Note: the PDK is modified. The flow below ran on ASAP7 with modified .lib files, in which the cells' delays, pin capacitances and power were randomly rescaled. The results are therefore not those of the original ASAP7. The other PDK files (.lef, .gds, wire RC) are unchanged.

## config.mk

```make
export PLATFORM = asap7
export DESIGN_NAME = spi_pwm_host
export DESIGN_NICKNAME = d
export VERILOG_FILES = /design/src/rtl/spi_pwm_host.sv
export SDC_FILE = /design/constraint.sdc
export NUM_CORES = 1
export LEC_CHECK = 0
export BUFFER_PORTS_ARGS = -buffer_cell BUFx2_ASAP7_75t_R
export CAP_MARGIN = 10
export CORE_MARGIN = 1.5
export CORE_UTILIZATION = 30
export CORNER = TC
export DETAILED_ROUTE_END_ITERATION = 10
export GPL_ROUTABILITY_DRIVEN = 0
export GPL_TIMING_DRIVEN = 1
export PLACE_DENSITY_LB_ADDON = 0.25
export SETUP_SLACK_MARGIN = 5.0
export SKIP_LAST_GASP = 1
export SLEW_MARGIN = 0
export SYNTH_ARGS = -nofsm -noshare
export SYNTH_HDL_FRONTEND = slang
export SYNTH_SLANG_ARGS = --single-unit
export TC_NLDM_LIB_FILES = /design/modified/asap7sc7p5t_AO_RVT_TT_nldm_211120.lib /design/modified/asap7sc7p5t_INVBUF_RVT_TT_nldm_220122.lib /design/modified/asap7sc7p5t_OA_RVT_TT_nldm_211120.lib /design/modified/asap7sc7p5t_SIMPLE_RVT_TT_nldm_211120.lib /design/modified/asap7sc7p5t_SEQ_RVT_TT_nldm_220123.lib
```

## constraint.sdc

```tcl
# times in ps, capacitances in fF
create_clock -name CLK -period 275 [get_ports CLK]
set_clock_uncertainty 10 [all_clocks]
set_input_delay 55 -clock CLK [delete_from_list [all_inputs] [get_ports CLK]]
set_output_delay 55 -clock CLK [all_outputs]
set_load 2 [all_outputs]
```

## src/rtl/spi_pwm_host.sv

```systemverilog
// Host-side SPI mode-0 master for the PWM expander: one register request becomes one
// 16-bit frame {RW, 5'b0, Channel, Duty|0x00}; the low reply byte is kept on reads.
module spi_pwm_host #(
    parameter int CLK_DIV  = 4,
    parameter int CS_SETUP = 2,
    parameter int CS_HOLD  = 2
) (
    input  logic       CLK,
    input  logic       _RST,
    input  logic       Start,
    input  logic       RW,
    input  logic [1:0] Channel,
    input  logic [7:0] Duty,
    output logic       Busy,
    output logic       Done,
    output logic [7:0] RdData,
    output logic       _CS,
    output logic       SCLK,
    output logic       MOSI,
    input  logic       MISO
);

    localparam int MAXC = (CLK_DIV > CS_SETUP) ? ((CLK_DIV > CS_HOLD) ? CLK_DIV : CS_HOLD)
                                               : ((CS_SETUP > CS_HOLD) ? CS_SETUP : CS_HOLD);
    localparam int CW = (MAXC > 1) ? $clog2(MAXC) : 1;
    localparam logic [CW-1:0] DIV_END   = CW'(CLK_DIV - 1);
    localparam logic [CW-1:0] SETUP_END = CW'(CS_SETUP - 1);
    localparam logic [CW-1:0] HOLD_END  = CW'(CS_HOLD - 1);

    typedef enum logic [2:0] {IDLE, SETUP, SHIFT, HOLD, GAP} state_t;

    state_t        state;
    logic [CW-1:0] cnt;
    logic [4:0]    bit_cnt;
    logic [14:0]   tx;      // frame bits 14:0; bit 15 goes straight to MOSI at accept
    logic [7:0]    rx;      // only the last eight sampled bits are ever observable
    logic          rw_q;

    always_ff @(posedge CLK or negedge _RST) begin
        if (!_RST) begin
            state   <= IDLE;
            cnt     <= '0;
            bit_cnt <= '0;
            tx      <= '0;
            rx      <= '0;
            rw_q    <= 1'b0;
            Busy    <= 1'b0;
            Done    <= 1'b0;
            RdData  <= 8'h00;
            _CS     <= 1'b1;
            SCLK    <= 1'b0;
            MOSI    <= 1'b0;
        end else begin
            Done <= 1'b0;
            case (state)
                IDLE: begin
                    if (Start) begin
                        state   <= SETUP;
                        cnt     <= '0;
                        bit_cnt <= '0;
                        rw_q    <= RW;
                        tx      <= {5'b0, Channel, (RW ? 8'h00 : Duty)};
                        MOSI    <= RW;
                        _CS     <= 1'b0;
                        Busy    <= 1'b1;
                    end
                end
                SETUP: begin
                    if (cnt == SETUP_END) begin
                        state <= SHIFT;
                        cnt   <= '0;
                    end else begin
                        cnt <= cnt + 1'b1;
                    end
                end
                SHIFT: begin
                    if (cnt == DIV_END) begin
                        cnt <= '0;
                        if (!SCLK) begin
                            SCLK    <= 1'b1;
                            rx      <= {rx[6:0], MISO};
                            bit_cnt <= bit_cnt + 5'd1;
                        end else begin
                            SCLK <= 1'b0;
                            // the fall after the 16th rise ends the frame instead of advancing MOSI
                            if (bit_cnt == 5'd16) begin
                                state <= HOLD;
                                MOSI  <= 1'b0;
                                if (rw_q)
                                    RdData <= rx;
                            end else begin
                                MOSI <= tx[14];
                                tx   <= {tx[13:0], 1'b0};
                            end
                        end
                    end else begin
                        cnt <= cnt + 1'b1;
                    end
                end
                HOLD: begin
                    if (cnt == HOLD_END) begin
                        state <= GAP;
                        cnt   <= '0;
                        _CS   <= 1'b1;
                    end else begin
                        cnt <= cnt + 1'b1;
                    end
                end
                GAP: begin
                    if (cnt == DIV_END) begin
                        state <= IDLE;
                        cnt   <= '0;
                        Done  <= 1'b1;
                        Busy  <= 1'b0;
                    end else begin
                        cnt <= cnt + 1'b1;
                    end
                end
                default: state <= IDLE;
            endcase
        end
    end

endmodule

```

## asap7_excerpts/config.mk

```make
# Some lines of asap7/config.mk
# A value set with ?= is a default, which the design's own settings replace.
export DONT_USE_CELLS          = *x1p*_ASAP7* *xp*_ASAP7*
export DONT_USE_CELLS          += SDF* ICG*
export IO_PLACER_H             ?= M4
export IO_PLACER_V             ?= M5
export PLACE_DENSITY ?= 0.60
export MIN_ROUTING_LAYER       ?= M2
export MIN_CLK_ROUTING_LAYER   ?= M4
export MAX_ROUTING_LAYER       ?= M7
```

## asap7_excerpts/tech.lef

```lef
# Some lines of asap7/lef/asap7_tech_1x_201209.lef
LAYER M2
  TYPE ROUTING ;
  DIRECTION HORIZONTAL ;
  WIDTH 0.018 ;
  PITCH 0.045 0.036 ;
END M2
LAYER M3
  TYPE ROUTING ;
  DIRECTION VERTICAL ;
  PITCH 0.036 ;
  WIDTH 0.018 ;
END M3
LAYER M4
  TYPE ROUTING ;
  DIRECTION HORIZONTAL ;
  PITCH 0.048 ;
  WIDTH 0.024 ;
END M4
LAYER M5
  TYPE ROUTING ;
  DIRECTION VERTICAL ;
  PITCH 0.048 ;
  WIDTH 0.024 ;
END M5
LAYER M6
  TYPE ROUTING ;
  DIRECTION HORIZONTAL ;
  PITCH 0.064 ;
  WIDTH 0.032 ;
END M6
LAYER M7
  TYPE ROUTING ;
  DIRECTION VERTICAL ;
  PITCH 0.064 ;
  WIDTH 0.032 ;
  TYPE ROUTING ;
  DIRECTION VERTICAL ;
END M7
# Some lines of asap7/lef/asap7sc7p5t_28_R_1x_220121a.lef
SITE asap7sc7p5t
  CLASS CORE ;
  SIZE 0.054 BY 0.270 ;
END asap7sc7p5t
```

## asap7_excerpts/setRC.tcl

```tcl
# Some lines of asap7/setRC.tcl
# Resistance in kohm and capacitance in fF, per um of wire. Final timing uses extracted values instead.
set_layer_rc -layer M2 -resistance 4.62311E-02 -capacitance 1.84542E-01
set_layer_rc -layer M3 -resistance 3.63251E-02 -capacitance 1.53955E-01
set_layer_rc -layer M4 -resistance 2.03083E-02 -capacitance 1.89434E-01
set_layer_rc -layer M5 -resistance 1.93005E-02 -capacitance 1.71593E-01
set_layer_rc -layer M6 -resistance 1.18619E-02 -capacitance 1.76146E-01
set_layer_rc -layer M7 -resistance 1.25311E-02 -capacitance 1.47030E-01
set_wire_rc -signal -resistance 3.23151E-02 -capacitance 1.73323E-01
set_wire_rc -clock -resistance 5.13971E-02 -capacitance 1.44549E-01
```

## asap7_excerpts/modified/cells.lib

```liberty
/* Modified .lib (not the original ASAP7 values) */
/* Excerpt of the modified library that the flow read. It holds, for a selection of cell families,
   the type with the most instances after synthesis of run 1. It also covers part of the worst setup
   path after synthesis of run 1. Some of that path's arcs have their delay table, with only the
   index points near the path's slews and loads. Further tables are examples, with their first few
   index points only. Units and nominal conditions, the same in each file, are given once. Other
   cells, attributes and tables are omitted. */
/* /design/modified/asap7sc7p5t_AO_RVT_TT_nldm_211120.lib (modified) */
library (asap7sc7p5t_AO_RVT_TT_nldm_211120) {
  delay_model : table_lookup;
  capacitive_load_unit (1,ff);
  leakage_power_unit : "1pW";
  time_unit : "1ps";
  voltage_unit : "1V";
  nom_voltage : 0.7;
  lu_table_template (delay_template_7x7_x1) {
    variable_1 : input_net_transition;
    variable_2 : total_output_net_capacitance;
  }
  power_lut_template (power_template_7x7_x1) {
    variable_1 : input_transition_time;
    variable_2 : total_output_net_capacitance;
  }
  cell (AO21x2_ASAP7_75t_R) {
    area : 0.10206;
    pin (Y) {
      direction : output;
      function : "(A1 * A2) + (B)";
      timing () {
        related_pin : "A1";
        timing_sense : positive_unate;
        timing_type : combinational;
        cell_rise (delay_template_7x7_x1) {
          index_1 ("20, 40, 80");
          index_2 ("1.44, 2.88, 5.76");
          values ( \
            "13.0118, 15.0112, 18.5025", \
            "15.1136, 17.1654, 20.6881", \
            "18.2498, 20.3499, 23.9053" \
          );
        }
      }
    }
    pin (A1) {
      direction : input;
      capacitance : 0.517395;
      rise_capacitance : 0.517395;
      fall_capacitance : 0.510352;
    }
    pin (A2) {
      direction : input;
      capacitance : 0.531774;
      rise_capacitance : 0.531774;
      fall_capacitance : 0.5314;
    }
    pin (B) {
      direction : input;
      capacitance : 0.532375;
      rise_capacitance : 0.525642;
      fall_capacitance : 0.532375;
    }
  }
  cell (AOI21x1_ASAP7_75t_R) {
    area : 0.11664;
    leakage_power () {
      value : 93.9497;
    }
    pin (Y) {
      direction : output;
      function : "(!A1 * !B) + (!A2 * !B)";
      internal_power () {
        related_pin : "B";
        when : "(!A1 * !A2)";
        rise_power (power_template_7x7_x1) {
          index_1 ("5, 10, 20");
          index_2 ("0.36, 0.72");
          values ( \
            "0.489558, 0.497176", \
            "0.47847, 0.487945", \
            "0.477965, 0.477847" \
          );
        }
      }
    }
    pin (A1) {
      direction : input;
      capacitance : 1.03464;
      rise_capacitance : 1.02191;
      fall_capacitance : 1.03464;
    }
    pin (A2) {
      direction : input;
      capacitance : 0.895859;
      rise_capacitance : 0.895859;
      fall_capacitance : 0.895092;
    }
    pin (B) {
      direction : input;
      capacitance : 1.05496;
      rise_capacitance : 1.05496;
      fall_capacitance : 1.05313;
    }
  }
}
/* /design/modified/asap7sc7p5t_INVBUF_RVT_TT_nldm_220122.lib (modified) */
library (asap7sc7p5t_INVBUF_RVT_TT_nldm_211120) {
  lu_table_template (delay_template_7x7_x1) {
    variable_1 : input_net_transition;
    variable_2 : total_output_net_capacitance;
  }
  cell (BUFx2_ASAP7_75t_R) {
    area : 0.0729;
    leakage_power () {
      value : 180.082;
    }
    pin (Y) {
      direction : output;
      function : "A";
    }
    pin (A) {
      direction : input;
      capacitance : 0.614421;
      rise_capacitance : 0.614421;
      fall_capacitance : 0.614364;
    }
  }
  cell (BUFx6f_ASAP7_75t_R) {
    area : 0.1458;
    pin (Y) {
      direction : output;
      function : "A";
      timing () {
        related_pin : "A";
        timing_sense : positive_unate;
        timing_type : combinational;
        cell_fall (delay_template_7x7_x1) {
          index_1 ("10, 20, 40, 80");
          index_2 ("2.88, 5.76, 11.52");
          values ( \
            "18.2164, 20.5343, 24.4147", \
            "21.8982, 24.1833, 28.0641", \
            "28.0919, 30.4904, 34.506", \
            "36.6459, 39.2567, 43.4399" \
          );
        }
      }
    }
    pin (A) {
      direction : input;
      capacitance : 1.3833;
      rise_capacitance : 1.38194;
      fall_capacitance : 1.3833;
    }
  }
  cell (INVx1_ASAP7_75t_R) {
    area : 0.04374;
    leakage_power () {
      value : 53.7167;
    }
    pin (Y) {
      direction : output;
      function : "!A";
      timing () {
        related_pin : "A";
        timing_sense : negative_unate;
        timing_type : combinational;
        cell_rise (delay_template_7x7_x1) {
          index_1 ("5, 10, 20");
          index_2 ("0.72, 1.44");
          values ( \
            "5.80201, 8.26665", \
            "7.30746, 9.75736", \
            "9.73829, 12.8256" \
          );
        }
      }
    }
    pin (A) {
      direction : input;
      capacitance : 0.570334;
      rise_capacitance : 0.570334;
      fall_capacitance : 0.570075;
    }
  }
}
/* /design/modified/asap7sc7p5t_OA_RVT_TT_nldm_211120.lib (modified) */
library (asap7sc7p5t_OA_RVT_TT_nldm_211120) {
  lu_table_template (delay_template_7x7_x1) {
    variable_1 : input_net_transition;
    variable_2 : total_output_net_capacitance;
  }
  power_lut_template (power_template_7x7_x1) {
    variable_1 : input_transition_time;
    variable_2 : total_output_net_capacitance;
  }
  cell (OA211x2_ASAP7_75t_R) {
    area : 0.11664;
    leakage_power () {
      value : 114.081;
    }
    pin (Y) {
      direction : output;
      function : "(A1 * B * C) + (A2 * B * C)";
      internal_power () {
        related_pin : "C";
        when : "(!A1 * A2 * B)";
        rise_power (power_template_7x7_x1) {
          index_1 ("5, 10, 20");
          index_2 ("1.44, 2.88");
          values ( \
            "0.322938, 0.333546", \
            "0.319556, 0.330402", \
            "0.317147, 0.327161" \
          );
        }
      }
    }
    pin (A1) {
      direction : input;
      capacitance : 0.473449;
      rise_capacitance : 0.468629;
      fall_capacitance : 0.473449;
    }
    pin (A2) {
      direction : input;
      capacitance : 0.501401;
      rise_capacitance : 0.501151;
      fall_capacitance : 0.501401;
    }
    pin (B) {
      direction : input;
      capacitance : 0.381998;
      rise_capacitance : 0.381998;
      fall_capacitance : 0.375923;
    }
    pin (C) {
      direction : input;
      capacitance : 0.39232;
      rise_capacitance : 0.39232;
      fall_capacitance : 0.38398;
    }
  }
  cell (OAI21x1_ASAP7_75t_R) {
    area : 0.11664;
    pin (Y) {
      direction : output;
      function : "(!A1 * !A2) + (!B)";
      timing () {
        related_pin : "A2";
        timing_sense : negative_unate;
        timing_type : combinational;
        cell_rise (delay_template_7x7_x1) {
          index_1 ("10, 20, 40");
          index_2 ("1.44, 2.88, 5.76, 11.52");
          values ( \
            "14.8256, 20.5869, 31.9948, 54.729", \
            "17.5529, 23.3132, 34.7312, 57.4307", \
            "21.8401, 28.4665, 40.1827, 63.0701" \
          );
        }
      }
    }
    pin (A1) {
      direction : input;
      capacitance : 1.07903;
      rise_capacitance : 1.07903;
      fall_capacitance : 1.06414;
    }
    pin (A2) {
      direction : input;
      capacitance : 0.923922;
      rise_capacitance : 0.923922;
      fall_capacitance : 0.923849;
    }
    pin (B) {
      direction : input;
      capacitance : 1.21317;
      rise_capacitance : 1.21109;
      fall_capacitance : 1.21317;
    }
  }
}
/* /design/modified/asap7sc7p5t_SIMPLE_RVT_TT_nldm_211120.lib (modified) */
library (asap7sc7p5t_SIMPLE_RVT_TT_nldm_211120) {
  lu_table_template (delay_template_7x7_x1) {
    variable_1 : input_net_transition;
    variable_2 : total_output_net_capacitance;
  }
  cell (AND2x2_ASAP7_75t_R) {
    area : 0.08748;
    leakage_power () {
      value : 100.357;
    }
    pin (Y) {
      direction : output;
      function : "(A * B)";
      timing () {
        related_pin : "A";
        timing_sense : positive_unate;
        timing_type : combinational;
        cell_rise (delay_template_7x7_x1) {
          index_1 ("5, 10");
          index_2 ("1.44, 2.88, 5.76");
          values ( \
            "15.1086, 17.8946, 22.7351", \
            "16.0504, 18.828, 23.6871" \
          );
        }
      }
    }
    pin (A) {
      direction : input;
      capacitance : 0.521992;
      rise_capacitance : 0.521992;
      fall_capacitance : 0.507711;
    }
    pin (B) {
      direction : input;
      capacitance : 0.568428;
      rise_capacitance : 0.568107;
      fall_capacitance : 0.568428;
    }
  }
  cell (NAND2x1_ASAP7_75t_R) {
    area : 0.08748;
    leakage_power () {
      value : 99.4467;
    }
    pin (Y) {
      direction : output;
      function : "(!A) + (!B)";
      timing () {
        related_pin : "A";
        timing_sense : negative_unate;
        timing_type : combinational;
        cell_rise (delay_template_7x7_x1) {
          index_1 ("5, 10, 20");
          index_2 ("0.72, 1.44, 2.88");
          values ( \
            "5.49986, 7.07089, 10.1351", \
            "6.40902, 8.03162, 11.0856", \
            "8.34787, 9.93989, 13.0317" \
          );
        }
      }
    }
    pin (A) {
      direction : input;
      capacitance : 1.12881;
      rise_capacitance : 1.12881;
      fall_capacitance : 1.08753;
    }
    pin (B) {
      direction : input;
      capacitance : 1.12898;
      rise_capacitance : 1.12728;
      fall_capacitance : 1.12898;
    }
  }
  cell (NOR2x1_ASAP7_75t_R) {
    area : 0.08748;
    leakage_power () {
      value : 106.682;
    }
    pin (Y) {
      direction : output;
      function : "(!A * !B)";
      timing () {
        related_pin : "A";
        timing_sense : negative_unate;
        timing_type : combinational;
        cell_rise (delay_template_7x7_x1) {
          index_1 ("5, 10, 20");
          index_2 ("0.72, 1.44, 2.88");
          values ( \
            "5.60268, 7.29635, 10.6329", \
            "6.51035, 8.2174, 11.5713", \
            "7.95149, 9.85099, 13.2229" \
          );
        }
      }
    }
    pin (A) {
      direction : input;
      capacitance : 0.851156;
      rise_capacitance : 0.819182;
      fall_capacitance : 0.851156;
    }
    pin (B) {
      direction : input;
      capacitance : 0.864603;
      rise_capacitance : 0.864603;
      fall_capacitance : 0.862503;
    }
  }
  cell (OR2x6_ASAP7_75t_R) {
    area : 0.17496;
    pin (Y) {
      direction : output;
      function : "(A) + (B)";
      timing () {
        related_pin : "A";
        timing_sense : positive_unate;
        timing_type : combinational;
        cell_fall (delay_template_7x7_x1) {
          index_1 ("10, 20, 40");
          index_2 ("2.88, 5.76, 11.52");
          values ( \
            "17.3631, 19.2488, 22.1904", \
            "19.2891, 21.1344, 24.1004", \
            "23.523, 25.3583, 28.3233" \
          );
        }
      }
    }
    pin (A) {
      direction : input;
      capacitance : 1.07777;
      rise_capacitance : 1.07777;
      fall_capacitance : 1.07711;
    }
    pin (B) {
      direction : input;
      capacitance : 1.0631;
      rise_capacitance : 1.03964;
      fall_capacitance : 1.0631;
    }
  }
  cell (OR3x1_ASAP7_75t_R) {
    area : 0.08748;
    leakage_power () {
      value : 90.8836;
    }
    pin (Y) {
      direction : output;
      function : "(A) + (B) + (C)";
    }
    pin (A) {
      direction : input;
      capacitance : 0.627;
      rise_capacitance : 0.627;
      fall_capacitance : 0.624777;
    }
    pin (B) {
      direction : input;
      capacitance : 0.586246;
      rise_capacitance : 0.574248;
      fall_capacitance : 0.586246;
    }
    pin (C) {
      direction : input;
      capacitance : 0.586549;
      rise_capacitance : 0.573431;
      fall_capacitance : 0.586549;
    }
  }
  cell (OR4x2_ASAP7_75t_R) {
    area : 0.11664;
    pin (Y) {
      direction : output;
      function : "(A) + (B) + (C) + (D)";
      timing () {
        related_pin : "C";
        timing_sense : positive_unate;
        timing_type : combinational;
        cell_fall (delay_template_7x7_x1) {
          index_1 ("5, 10, 20");
          index_2 ("2.88, 5.76, 11.52");
          values ( \
            "32.1421, 36.9706, 44.7525", \
            "32.8643, 37.6716, 45.467", \
            "34.156, 38.9798, 46.7773" \
          );
        }
      }
    }
    pin (A) {
      direction : input;
      capacitance : 0.629907;
      rise_capacitance : 0.629907;
      fall_capacitance : 0.628831;
    }
    pin (B) {
      direction : input;
      capacitance : 0.584672;
      rise_capacitance : 0.572249;
      fall_capacitance : 0.584672;
    }
    pin (C) {
      direction : input;
      capacitance : 0.581223;
      rise_capacitance : 0.569162;
      fall_capacitance : 0.581223;
    }
    pin (D) {
      direction : input;
      capacitance : 0.599682;
      rise_capacitance : 0.586641;
      fall_capacitance : 0.599682;
    }
  }
  cell (TIEHIx1_ASAP7_75t_R) {
    area : 0.04374;
    leakage_power () {
      value : 0.657625;
    }
    pin (H) {
      direction : output;
      function : "1";
    }
  }
  cell (XNOR2x2_ASAP7_75t_R) {
    area : 0.16038;
    leakage_power () {
      value : 293.306;
    }
    pin (Y) {
      direction : output;
      function : "(A * B) + (!A * !B)";
      timing () {
        related_pin : "A";
        timing_sense : positive_unate;
        timing_type : combinational;
        when : "B";
        cell_rise (delay_template_7x7_x1) {
          index_1 ("5, 10, 20");
          index_2 ("1.44, 2.88, 5.76");
          values ( \
            "14.5237, 16.9748, 21.184", \
            "15.2894, 17.7402, 21.9503", \
            "16.7805, 19.2231, 23.4176" \
          );
        }
      }
    }
    pin (A) {
      direction : input;
      capacitance : 0.885116;
      rise_capacitance : 0.881238;
      fall_capacitance : 0.885116;
    }
    pin (B) {
      direction : input;
      capacitance : 0.855717;
      rise_capacitance : 0.855717;
      fall_capacitance : 0.760551;
    }
  }
}
/* /design/modified/asap7sc7p5t_SEQ_RVT_TT_nldm_220123.lib (modified) */
library (asap7sc7p5t_SEQ_RVT_TT_nldm_220123) {
  lu_table_template (delay_template_7x7) {
    variable_1 : input_net_transition;
    variable_2 : total_output_net_capacitance;
  }
  power_lut_template (passive_power_template_7x1) {
    variable_1 : input_transition_time;
  }
  cell (DFFASRHQNx1_ASAP7_75t_R) {
    area : 0.37908;
    leakage_power () {
      value : 227.958;
    }
    pin (QN) {
      direction : output;
      function : "IQN";
      timing () {
        related_pin : "CLK";
        timing_sense : non_unate;
        timing_type : rising_edge;
        cell_fall (delay_template_7x7) {
          index_1 ("5, 10");
          index_2 ("0.72, 1.44, 2.88");
          values ( \
            "36.6214, 40.6931, 47.0513", \
            "37.8195, 41.9005, 48.2618" \
          );
        }
      }
    }
    pin (CLK) {
      direction : input;
      capacitance : 0.384206;
      rise_capacitance : 0.384206;
      fall_capacitance : 0.38271;
      internal_power () {
        when : "(!D * !RESETN * !SETN * !QN)";
        rise_power (passive_power_template_7x1) {
          index_1 ("5, 10");
          values ( \
            "0.496646, 0.491241" \
          );
        }
      }
    }
    pin (D) {
      direction : input;
      capacitance : 0.466194;
      rise_capacitance : 0.466194;
      fall_capacitance : 0.463767;
    }
    pin (RESETN) {
      direction : input;
      capacitance : 0.614026;
      rise_capacitance : 0.614026;
      fall_capacitance : 0.611979;
    }
    pin (SETN) {
      direction : input;
      capacitance : 0.895944;
      rise_capacitance : 0.894109;
      fall_capacitance : 0.895944;
    }
    ff (IQN,IQNN) {
      clear : "!SETN";
      clocked_on : "CLK";
      next_state : "!D";
      preset : "!RESETN";
    }
  }
}
```

(results with the modified .lib)
* Use of the excerpt's cells after synthesis of run 1 *
instances and area
  cell type         number  area (um^2)
  DFFASRHQNx1       47      17.817
  INVx1             41      1.793
  OA211x2           24      2.799
  AOI21x1           16      1.866
  AND2x2            16      1.400
  AO21x2            15      1.531
  BUFx2             11      0.802
  OR3x1             7       0.612
  OAI21x1           6       0.700
  NOR2x1            6       0.525
  BUFx6f            4       0.583
  NAND2x1           3       0.262
  XNOR2x2           2       0.321
  OR4x2             2       0.233
  OR2x6             1       0.175
  TIEHIx1           1       0.044
  other types (15)  57      6.138
  total             259     37.602

* Worst setup path after synthesis of run 1, arc by arc *
Ideal clock, no wire load.

start of the path
  path type = register to register
  clock arrival at the launching flip-flop = 0.0 ps

arcs
  cell type    pins       transitions   input slew (ps)  load capacitance (fF)  arc delay (ps)
  DFFASRHQNx1  CLK to QN  rise to fall  0.0              1.38                   39.2
  BUFx6f       A to Y     fall to fall  19.1             6.41                   24.3
  OR2x6        A to Y     fall to fall  12.5             2.79                   17.8
  OR4x2        C to Y     fall to fall  7.5              5.99                   37.6
  BUFx6f       A to Y     fall to fall  21.7             5.72                   24.7
  OAI21x1      A2 to Y    fall to rise  11.8             5.17                   30.2
  AO21x2       A1 to Y    rise to rise  52.6             0.47                   14.7

at the end point
  arrival time = 188.4 ps
  data required time = 252.3 ps
  path slack = 63.9 ps

(results with the modified .lib)
==> impl_metrics.sql, run 1 <==
INSERT INTO impl_metrics (metric_group, metric, value, unit) VALUES
('clock_network', 'cts_max_path_buffers', '2', ''),
('drt', 'vias_per_cell', '6.31', ''),
('floorplan', 'fp.coreArea', '124', 'µm²'),
('global_route', 'grt_start_max_net_pins', '30', ''),
('clock_network', 'clock_tree.root_cell', 'BUFx4', ''),
('drt', 'drt_pass1_iterations', '3', ''),
('drt', 'avgRoutedWirePerCell', '1.70', 'µm'),
('synthesis', 'top_area_cell_type_share_of_the_netlist_area', '47.4', '%'),
('clock_network', 'numClockSinks', '47', ''),
('synthesis', 'syn_area', '37.6', 'µm²'),
('clock_network', 'cts.repair.resized', '0', ''),
('timing', 'final-hold-violation-count', '0', ''),
('timing', 'worst_pin_slew', '122', 'ps'),
('timing', 'report.final.slew_viol_count', '0', ''),
('pwr', 'power_switching_share', '27.0', '%'),
('global_route', 'global_route_wire_length_before_repair', '1170', 'µm'),
('drt', 'dr_total_vias', '2594', ''),
('synthesis', 'synth_flop_cell', 'DFFASRHQNx1', ''),
('pwr', 'p_sw', '0.280', 'mW'),
('setup_path', 'cp_data_required_time', '312', 'ps'),
('timing', 'max_freq', '4.29', 'GHz'),
('floorplan', 'chipWidth', '14.2', 'µm'),
('cells_and_area', 'drive_above_1_share', '34.7', '%'),
('synthesis', 'netlist.top_cell.by_area', 'DFFASRHQNx1', ''),
('cells_and_area', 'diodes_inserted', '0', ''),
('min_path', 'min-delay-path-class', 'in2async', ''),
('setup_path', 'critPathCaptureType', 'flop', ''),
('pwr', 'clkPwrFrac', '10.6', '%'),
('flow_run', 'maxCapViolations', '0', ''),
('synthesis', 'asyncSetResetFlopFracSynth', '100', '%'),
('drt', 'route.detailed.drc', '0', ''),
('drt', 'drt_antenna_net_count', '0', ''),
('floorplan', 'ios', '28', ''),
('pwr', 'power_frac_comb', '41.1', '%'),
('synthesis', 'synth_seq_cells', '47', ''),
('clock_network', 'clk_latency', '59', 'ps'),
('setup_path', 'critical_path.endpoint', 'bit_cnt[1]$_DFFE_PN0P_', ''),
('setup_path', 'worst-path-max-fanout', '11', ''),
('setup_path', 'worst_setup_path_startpoint', 'state[1]$_DFFE_PN0P_', ''),
('timing', 'rsz0062_at_grt', 'false', ''),
('synthesis', 'synth.top_cells.by_area', 'DFFASRHQNx1, OA211x2, AOI21x1', ''),
('pwr', 'cell_internal_pwr', '0.758', 'mW'),
('setup_path', 'start_kind', 'flop', ''),
('global_route', 'overflow', '0', ''),
('floorplan', 'initial_core_util', '30.4', '%'),
('pwr', 'power_frac_seq', '48.2', '%'),
('synthesis', 'synth_cell_type_count', '31', ''),
('pwr', 'powerDensity', '23700', 'nW/µm²'),
('place', 'worst_slack_at_placement', '46.5', 'ps'),
('clock_network', 'clkSlewWorstSetupHoldPaths', '26', 'ps'),
('drt', 'detail_route.wirelength', '698', 'µm'),
('place', 'hpwl', '504', 'µm'),
('clock_network', 'cts-buffers-inserted', '5', ''),
('global_route', 'vias_in_the_first_global_route', '2431', ''),
('place', 'placed_cells', '402', ''),
('setup_path', 'timing.reg2reg.setup_slack', '42', 'ps'),
('cells_and_area', 'finalNonFillerCells', '411', ''),
('cells_and_area', 'finish.instance_area', '43.7', 'µm²'),
('setup_path', 'arrival_worst_endpoint', '270', 'ps'),
('global_route', 'grt_util_all_layers', '4.47', '%'),
('clock_network', 'tritoncts', 'done', ''),
('cells_and_area', 'nNetsFinal', '343', ''),
('synthesis', 'netlist_instances', '259', ''),
('synthesis', 'synth-warning-count', '1', ''),
('drt', 'drt_iter0_markers', '84', ''),
('setup_path', 'worst_path_max_delay_cell', 'DFFASRHQNx1', ''),
('place', 'portBuffers', '27', ''),
('status', 'run_status', 'completed', ''),
('timing', 'postLayoutSetupSlackWorst', '41.7', 'ps'),
('setup_path', 'worst_setup_path_type', 'reg2reg', ''),
('setup_path', 'worst_r2r_path_depth', '4', '');
-- kinds of logic (layout without fill, tap and decap cells) --
kind of cell	Yosys count	count (layout)	synth area share (%)
other	1	47	0.116
AOI/OAI and AO/OA	95	95	28.5
buffers and inverters	58	82	8.92
and+or+nand+nor	55	55	13.8
DFF	47	47	47.4
xor gates and xnor gates	3	3	1.28
-- cell usage after synthesis (all sizes together) (6+ instances only) --
cell type and number:
OR3 7, INV 41, BUF 17, NOR2 6
DFFASRHQN 47, AND2 16, AOI21 16, OA211 24
OAI21 6, AO21 31, AND4 13, OA21 6
-- power groups by stage --
stage	clock network (mW)	logic [mW]	registers [mW]
after floorplan	0	0.414	0.491
after global placement	0	0.425	0.510
after detailed placement	0	0.426	0.511
after CTS	0.114	0.428	0.501
after global routing	0.119	0.445	0.506
final	0.111	0.427	0.501
-- per-layer routing --
layer	share of wire [%]	routed length [µm]	vias to the layer above	GRT usage, %
M1	-	-	988	-
M4	5.3	37	29	1.08
M7	0	0	-	0
M2	41	285	1468	10.2
M6	0	0	0	0
M5	4.0	28	0	1.80
M3	50	346	109	8.84
-- what timing repair did --
action | CTS | global route
setup buffers | 0 | 0
hold buffers | 1 | 0
endpoints found under the hold margin | 1 | 0
-- how the worst min path moves through the flow --
stage	endpoint	slack (ps)
after floorplan	RdData[0]$_DFFE_PN0P_	26
after global placement	RdData[0]$_DFFE_PN0P_	27
after detailed placement	RdData[0]$_DFFE_PN0P_	27
after CTS	RdData[6]$_DFFE_PN0P_	13
after global routing	RdData[6]$_DFFE_PN0P_	12
final	RdData[6]$_DFFE_PN0P_	11
-- flip-flops by register name (all words and copies together), names as in the netlist --
signal   count
MOSI         1
rw_q         1
tx          15
Done         1
bit_cnt      5
state        3
cnt          2
SCLK         1
RdData       8
Busy         1
rx           8
_CS          1
-- area by class of cell --
cell class | instances | area, µm²
Clock buffer | 6 | 0.627
Tie cell | 47 | 2.06
Sequential cell | 47 | 17.8
Timing Repair Buffer | 33 | 2.48
Inverter | 41 | 1.79
Tap cell | 82 | 2.39
Fill cell | 633 | 80.0
Clock inverter | 2 | 0.175
Multi-Input combinational cell | 153 | 16.4
-- critical path: cells and delay by family, from the launching register on --
kind,cells,cell delay (ps)
AO/OA/AOI/OAI,1,25
buffers and inverters,1,41
flip-flops,1,62
AND/OR/NAND/NOR,2,80
-- stage by stage --
step / util, % / total power, mW / hold slack [ps]
2_1_floorplan: - / 0.905 / 25.6
3_3_place_gp: 34.6 / 0.935 / 26.7
3_5_place_dp: 34.6 / 0.937 / 27.2
4_1_cts: 35.3 / 1.04 / 12.6
5_1_grt: 35.3 / 1.07 / 11.8
6_report: 35.3 / 1.04 / 11.4
-- cells in the final DEF, fill, tap and decap left out, types with 3 or more instances in the layout --
master	instances
OAI21x1	6
AO21x2	15
NAND2x1	3
BUFx2	28
NOR2x1	6
AOI21x1	16
BUFx3	5
OR3x1	7
TIEHIx1	47
OA211x2	24
DFFASRHQNx1	47
BUFx4	5
OA21x2	6
AND3x1	3
AO21x1	16
AND4x1	13
INVx1	41
AO32x1	3
AND2x2	16
Power figures use the tool's default switching activity.
==> run 2, diff against run 1 <==
clock period = 220 ps   (was 275 ps; I/O delays follow)
(results with the modified .lib)
==> impl_metrics.sql, run 2 (synthesis results as in run 1) <==
INSERT INTO impl_metrics (metric_group, metric, value, unit) VALUES
('place', 'portBuffers', '27', ''),
('drt', 'wl_m2', '291', 'µm'),
('pwr', 'fin_total_pwr', '1.35', 'mW'),
('clock_network', 'numClockSinks', '47', ''),
('drt', 'detailroute.wirelength.m3', '353', 'µm'),
('min_path', 'min_to', 'rx[0]$_DFFE_PN0P_', ''),
('clock_network', 'clock_tree.root_cell', 'BUFx4', ''),
('drt', 'dr_total_vias', '2637', ''),
('clock_network', 'tritoncts', 'done', ''),
('place', 'placed_cells', '418', ''),
('drt', 'drt_antenna_net_count', '0', ''),
('timing', 'report.final.slew_viol_count', '0', ''),
('clock_network', 'cts_htree_levels', '2', ''),
('setup_path', 'start_kind', 'flop', ''),
('status', 'run_status', 'completed', ''),
('cells_and_area', 'final_core_util', '36.8', '%'),
('clock_network', 'cts_max_path_buffers', '2', ''),
('place', 'worst_slack_at_placement', '14.9', 'ps'),
('timing', 'postLayoutSetupSlackWorst', '12.3', 'ps'),
('min_path', 'min-delay-path-class', 'in2reg', ''),
('floorplan', 'rows', '41', ''),
('timing', 'relSlewSlack', '67.3', '%'),
('drt', 'route.detailed.drc', '0', ''),
('global_route', 'grt_start_max_net_pins', '27', ''),
('floorplan', 'chipWidth', '14.2', 'µm'),
('cells_and_area', 'syn_to_final_growth', '21.0', '%'),
('pwr', 'power.leakage', '30.1', 'nW'),
('min_path', 'hold-path-cell-count', '3', ''),
('timing', 'max_freq', '4.81', 'GHz'),
('setup_path', 'timing.reg2reg.setup_slack', '12', 'ps'),
('drt', 'detail_route.wirelength', '719', 'µm'),
('timing', 'setup-violations-final', '0', ''),
('clock_network', 'clkSlewWorstSetupHoldPaths', '25', 'ps'),
('global_route', 'vias_in_the_first_global_route', '2503', ''),
('clock_network', 'cts-buffers-inserted', '5', ''),
('drt', 'vias_per_cell', '6.13', ''),
('clock_network', 'clk_latency', '60', 'ps'),
('global_route', 'grt_util_all_layers', '4.57', '%'),
('global_route', 'overflow', '0', ''),
('setup_path', 'worst-path-max-fanout', '9', ''),
('cells_and_area', 'finalNonFillerCells', '430', ''),
('cells_and_area', 'registers.top_by_ff_count', 'tx', ''),
('drt', 'drt_iter0_markers', '59', ''),
('pwr', 'ir_drop', '8860', 'µV'),
('setup_path', 'worst_r2r_startpoint', 'state[1]$_DFFE_PN0P_', ''),
('timing', 'post-route-min-period', '208', 'ps'),
('timing', 'tns', '0', 'ps'),
('cells_and_area', 'finish.instance_area', '45.5', 'µm²'),
('global_route', 'global_route_wire_length_before_repair', '1190', 'µm'),
('floorplan', 'fp.coreArea', '124', 'µm²'),
('place', 'detailed_place.area', '44.3', 'µm²'),
('min_path', 'hold_start', 'MISO', ''),
('cells_and_area', 'nNetsFinal', '362', ''),
('floorplan', 'ios', '28', ''),
('timing', 'worst_pin_slew', '105', 'ps'),
('drt', 'avgRoutedWirePerCell', '1.67', 'µm'),
('setup_path', 'worst_r2r_path_depth', '4', ''),
('floorplan', 'initial_core_util', '30.4', '%'),
('drt', 'drt_pass1_iterations', '2', ''),
('setup_path', 'timing.rr.end', 'MOSI$_DFFE_PN0P_', ''),
('cells_and_area', 'commonest_cells_after_routing_fill_and_taps_aside', 'DFFASRHQNx1, TIEHIx1, INVx1, BUFx2, OA211x2', ''),
('timing', 'final-hold-violation-count', '0', ''),
('floorplan', 'chip_height', '14.2', 'µm'),
('setup_path', 'worst_setup_path_type', 'reg2reg', ''),
('cells_and_area', 'largest_reg_flops', '15', ''),
('place', 'hpwl', '536', 'µm'),
('pwr', 'powerDensity', '29600', 'nW/µm²'),
('cells_and_area', 'drive_above_1_share', '38.2', '%'),
('floorplan', 'die_area', '201', 'µm²'),
('timing', 'period_share', '94.4', '%'),
('flow_run', 'maxCapViolations', '0', ''),
('timing', 'rsz0062_at_grt', 'false', ''),
('cells_and_area', 'layout_top_registers', 'tx: 15 flops, RdData: 8 flops, rx: 8 flops', ''),
('timing', 'hold_slack', '6.19', 'ps'),
('drt', 'wl_m4', '41', 'µm'),
('setup_path', 'cp_data_required_time', '256', 'ps'),
('setup_path', 'critPathCaptureType', 'flop', ''),
('cells_and_area', 'diodes_inserted', '0', ''),
('setup_path', 'arrival_worst_endpoint', '244', 'ps');
[run 2: cell types whose count changed in the layout (fill, tap and decap cells not counted)]
cell,previous run,this run
OAI21x1,6,7
BUFx2,28,29
BUFx4f,0,1
OR3x2,0,1
BUFx3,5,21
INVx3,0,1
BUFx6f,0,1
INVx4,2,0
OR3x1,7,6
[run 2: where the power goes]
group	internal, mW	total [mW]	switching [mW]
combinational	0.368	0.603	0.235
clock	0.0681	0.140	0.0721
sequential	0.555	0.605	0.0498
total	0.991	1.35	0.357
[run 2: worst max-delay path by stage]
stage	startpoint	endpoint	slack, ps	cells past startpoint
finish	state[1]$_DFFE_PN0P_	MOSI$_DFFE_PN0P_	12	4
global route	state[1]$_DFFE_PN0P_	MOSI$_DFFE_PN0P_	7	4
CTS	state[2]$_DFFE_PN0P_	tx[9]$_DFFE_PN0P_	12	4
detailed placement	state[2]$_DFFE_PN0P_	tx[0]$_DFFE_PN0P_	15	4
global placement	state[2]$_DFFE_PN0P_	tx[0]$_DFFE_PN0P_	16	4
floorplan	cnt[0]$_DFFE_PN0P_	tx[0]$_DFFE_PN0P_	9	6
[run 2: cell type report]
| cell class | count | area, µm² |
|---|---|---|
| repair buffers | 51 | 4.10 |
| multi-input cells | 154 | 16.5 |
| inverters | 41 | 1.79 |
| clock buffers | 7 | 0.744 |
| well taps | 82 | 2.39 |
| tie cells | 47 | 2.06 |
| clock inverters | 1 | 0.0729 |
| fillers | 652 | 78.3 |
| flip-flops and latches | 47 | 17.8 |
[run 2: critical path: stages, from the launching register on]
cell         delay, ps
DFFASRHQNx1         58
INVx1               34
AND4x1              49
OA22x2              30
AO32x1              13
[run 2: layer usage]
layer / vias up / GRT usage, % / share of wire [%]
M1: 1028 / - / -
M2: 1468 / 10.3 / 40
M3: 115 / 9.04 / 49
M4: 26 / 1.18 / 5.7
M5: 0 / 1.86 / 4.5
M6: 0 / 0 / 0
M7: - / 0 / 0
[run 2: timing repair]
action                                 in CTS  in global routing
gates resized for setup                     0                  1
cloned                                      0                  1
endpoints found under the hold margin      17                  0
setup endpoints to repair                   1                 15
hold buffers                                2                  0
setup buffers                               1                  0
==> run 3, diff against run 2 <==
GPL_ROUTABILITY_DRIVEN = 1   (was 0)
GPL_TIMING_DRIVEN = 0   (was 1)
(results with the modified .lib)
==> impl_metrics.sql, run 3 (synthesis results as in run 1) <==
INSERT INTO impl_metrics (metric_group, metric, value, unit) VALUES
('status', 'run_status', 'completed', ''),
('cells_and_area', 'nNetsFinal', '365', ''),
('floorplan', 'chip_height', '14.2', 'µm'),
('clock_network', 'clock_tree.root_cell', 'BUFx4', ''),
('global_route', 'global_route_wire_length_before_repair', '1160', 'µm'),
('setup_path', 'cp_cell_sequence', 'BUFx6f, OR2x6, OR4x2, BUFx6f, OAI21x1, AO21x2', ''),
('flow_run', 'maxCapViolations', '0', ''),
('timing', 'hold_slack', '4.52', 'ps'),
('floorplan', 'rows', '41', ''),
('cells_and_area', 'registers.top_by_ff_count', 'tx', ''),
('drt', 'drt_iter0_markers', '51', ''),
('cells_and_area', 'largest_reg_flops', '15', ''),
('global_route', 'grt_start_max_net_pins', '48', ''),
('place', 'worst_slack_at_placement', '-7.32', 'ps'),
('pwr', 'p_sw', '0.366', 'mW'),
('place', 'gpl.final_weighted_congestion', '0.488', ''),
('cells_and_area', 'syn_to_final_growth', '22.8', '%'),
('pwr', 'clkPwrFrac', '11.9', '%'),
('min_path', 'min-delay-path-class', 'in2reg', ''),
('global_route', 'overflow', '0', ''),
('cells_and_area', 'layout_top_registers', 'tx: 15 flops, RdData: 8 flops, rx: 8 flops', ''),
('pwr', 'fin_total_pwr', '1.38', 'mW'),
('floorplan', 'die_area', '201', 'µm²'),
('drt', 'route.detailed.drc', '0', ''),
('setup_path', 'worst_setup_path_type', 'reg2reg', ''),
('place', 'hpwl', '503', 'µm'),
('drt', 'drt_antenna_net_count', '0', ''),
('drt', 'avgRoutedWirePerCell', '1.64', 'µm'),
('pwr', 'powerDensity', '29900', 'nW/µm²'),
('cells_and_area', 'drive_above_1_share', '39.0', '%'),
('timing', 'worst_pin_slew', '185', 'ps'),
('clock_network', 'clkSlewWorstSetupHoldPaths', '26', 'ps'),
('setup_path', 'start_kind', 'flop', ''),
('floorplan', 'initial_core_util', '30.4', '%'),
('floorplan', 'chipWidth', '14.2', 'µm'),
('drt', 'vias_per_cell', '6.19', ''),
('timing', 'post-route-min-period', '208', 'ps'),
('pwr', 'power.leakage', '32.7', 'nW'),
('timing', 'period_share', '94.7', '%'),
('cells_and_area', 'commonest_cells_after_routing_fill_and_taps_aside', 'DFFASRHQNx1, TIEHIx1, INVx1, BUFx2, OA211x2', ''),
('timing', 'report.final.slew_viol_count', '0', ''),
('drt', 'drt_pass1_iterations', '3', ''),
('setup_path', 'timing.critical_path.slowest_cell_delay', '46', 'ps'),
('drt', 'dr_total_vias', '2679', ''),
('global_route', 'grt_util_all_layers', '4.49', '%'),
('clock_network', 'cts_max_path_buffers', '2', ''),
('timing', 'rsz0062_at_grt', 'false', ''),
('setup_path', 'arrival_worst_endpoint', '247', 'ps'),
('timing', 'postLayoutSetupSlackWorst', '11.7', 'ps'),
('place', 'placed_cells', '414', ''),
('setup_path', 'worst_path_max_delay_cell', 'DFFASRHQNx1', ''),
('timing', 'setup-violations-final', '0', ''),
('global_route', 'vias_in_the_first_global_route', '2451', ''),
('setup_path', 'critPathCaptureType', 'flop', ''),
('clock_network', 'cts-buffers-inserted', '5', ''),
('timing', 'relSlewSlack', '42.2', '%'),
('cells_and_area', 'diodes_inserted', '0', ''),
('drt', 'detail_route.wirelength', '708', 'µm'),
('clock_network', 'cts_htree_levels', '2', ''),
('place', 'portBuffers', '27', ''),
('pwr', 'power_frac_seq', '43.5', '%'),
('cells_and_area', 'final_core_util', '37.3', '%'),
('cells_and_area', 'finalNonFillerCells', '433', ''),
('timing', 'max_freq', '4.80', 'GHz'),
('cells_and_area', 'layout.filler_cells', '651', ''),
('pwr', 'power_frac_comb', '44.6', '%'),
('clock_network', 'numClockSinks', '47', ''),
('setup_path', 'critPathMostFrequentCell', 'BUFx6f', ''),
('floorplan', 'ios', '28', ''),
('floorplan', 'fp.coreArea', '124', 'µm²'),
('pwr', 'cell_internal_pwr', '1.02', 'mW'),
('clock_network', 'clk_latency', '60', 'ps'),
('setup_path', 'cp_data_required_time', '258', 'ps'),
('timing', 'final-hold-violation-count', '0', ''),
('pwr', 'ir_drop', '8820', 'µV'),
('setup_path', 'worst-path-max-fanout', '6', ''),
('clock_network', 'tritoncts', 'done', ''),
('pwr', 'power_switching_share', '26.5', '%');
run 3: final cells by class:
type	count	area [µm²]	area share (%)
flip-flops and latches	47	17.8	38.6
clock buffers	6	0.831	1.80
plain buffers	16	1.62	3.50
multi-input cells	154	16.5	35.8
repair buffers	38	2.97	6.44
clock inverters	2	0.160	0.347
inverters	41	1.81	3.92
tie cells	47	2.06	4.45
well taps	82	2.39	5.18
run 3: power groups by stage:
stage	combinational, mW	sequential, mW	clock [mW]
final	0.617	0.601	0.165
after global routing	0.644	0.606	0.175
after CTS	0.603	0.601	0.169
after detailed placement	0.575	0.620	0
after global placement	0.573	0.620	0
after floorplan	0.517	0.614	0
run 3: timing repair:
item,CTS,global route
resized for setup,4,7
cloned,2,0
hold buffers,1,0
setup buffers,4,5
endpoints found under the setup margin,27,18
endpoints found under the hold margin,1,0
pin swaps,2,2
run 3: metal layers:
layer | up-vias | track usage (%) | part of all wire, % | routed length (µm)
M7 | - | 0 | 0 | 0
M5 | 0 | 1.92 | 4.7 | 33
M4 | 26 | 1.08 | 5.2 | 37
M2 | 1508 | 10.0 | 41 | 288
M1 | 1034 | - | - | -
M6 | 0 | 0 | 0 | 0
M3 | 111 | 8.98 | 49 | 349
run 3: path summary, 6_finish.rpt:
kind                                        from                    end  slack [ps]  cells after the start
max reg2reg                   cnt[0]$_DFFE_PN0P_      tx[0]$_DFFE_PN0P_          12                      6
max                           cnt[0]$_DFFE_PN0P_      tx[0]$_DFFE_PN0P_          12                      6
min reg2reg                RdData[5]$_DFFE_PN0P_  RdData[5]$_DFFE_PN0P_          26                      1
max in group asynchronous                   _RST        _CS$_DFFE_PN1P_         115                      1
min                                           RW       rw_q$_DFFE_PN0P_           5                      3
min in group asynchronous                   _RST  RdData[3]$_DFFE_PN0P_          18                      1
run 3: stage by stage:
stage               setup TNS [ps]  cell area, µm²
floorplan                        0            39.6
global placement             -74.6            44.0
detailed placement           -68.5            44.0
CTS                              0            45.6
global route                     0            46.2
finish                           0            46.2
run 3: critical path: cells and delay by family (launching register included):
family,cells,cell delay (ps)
buf+inv,2,46
simple gates,2,54
compound gates,2,39
flops,1,46
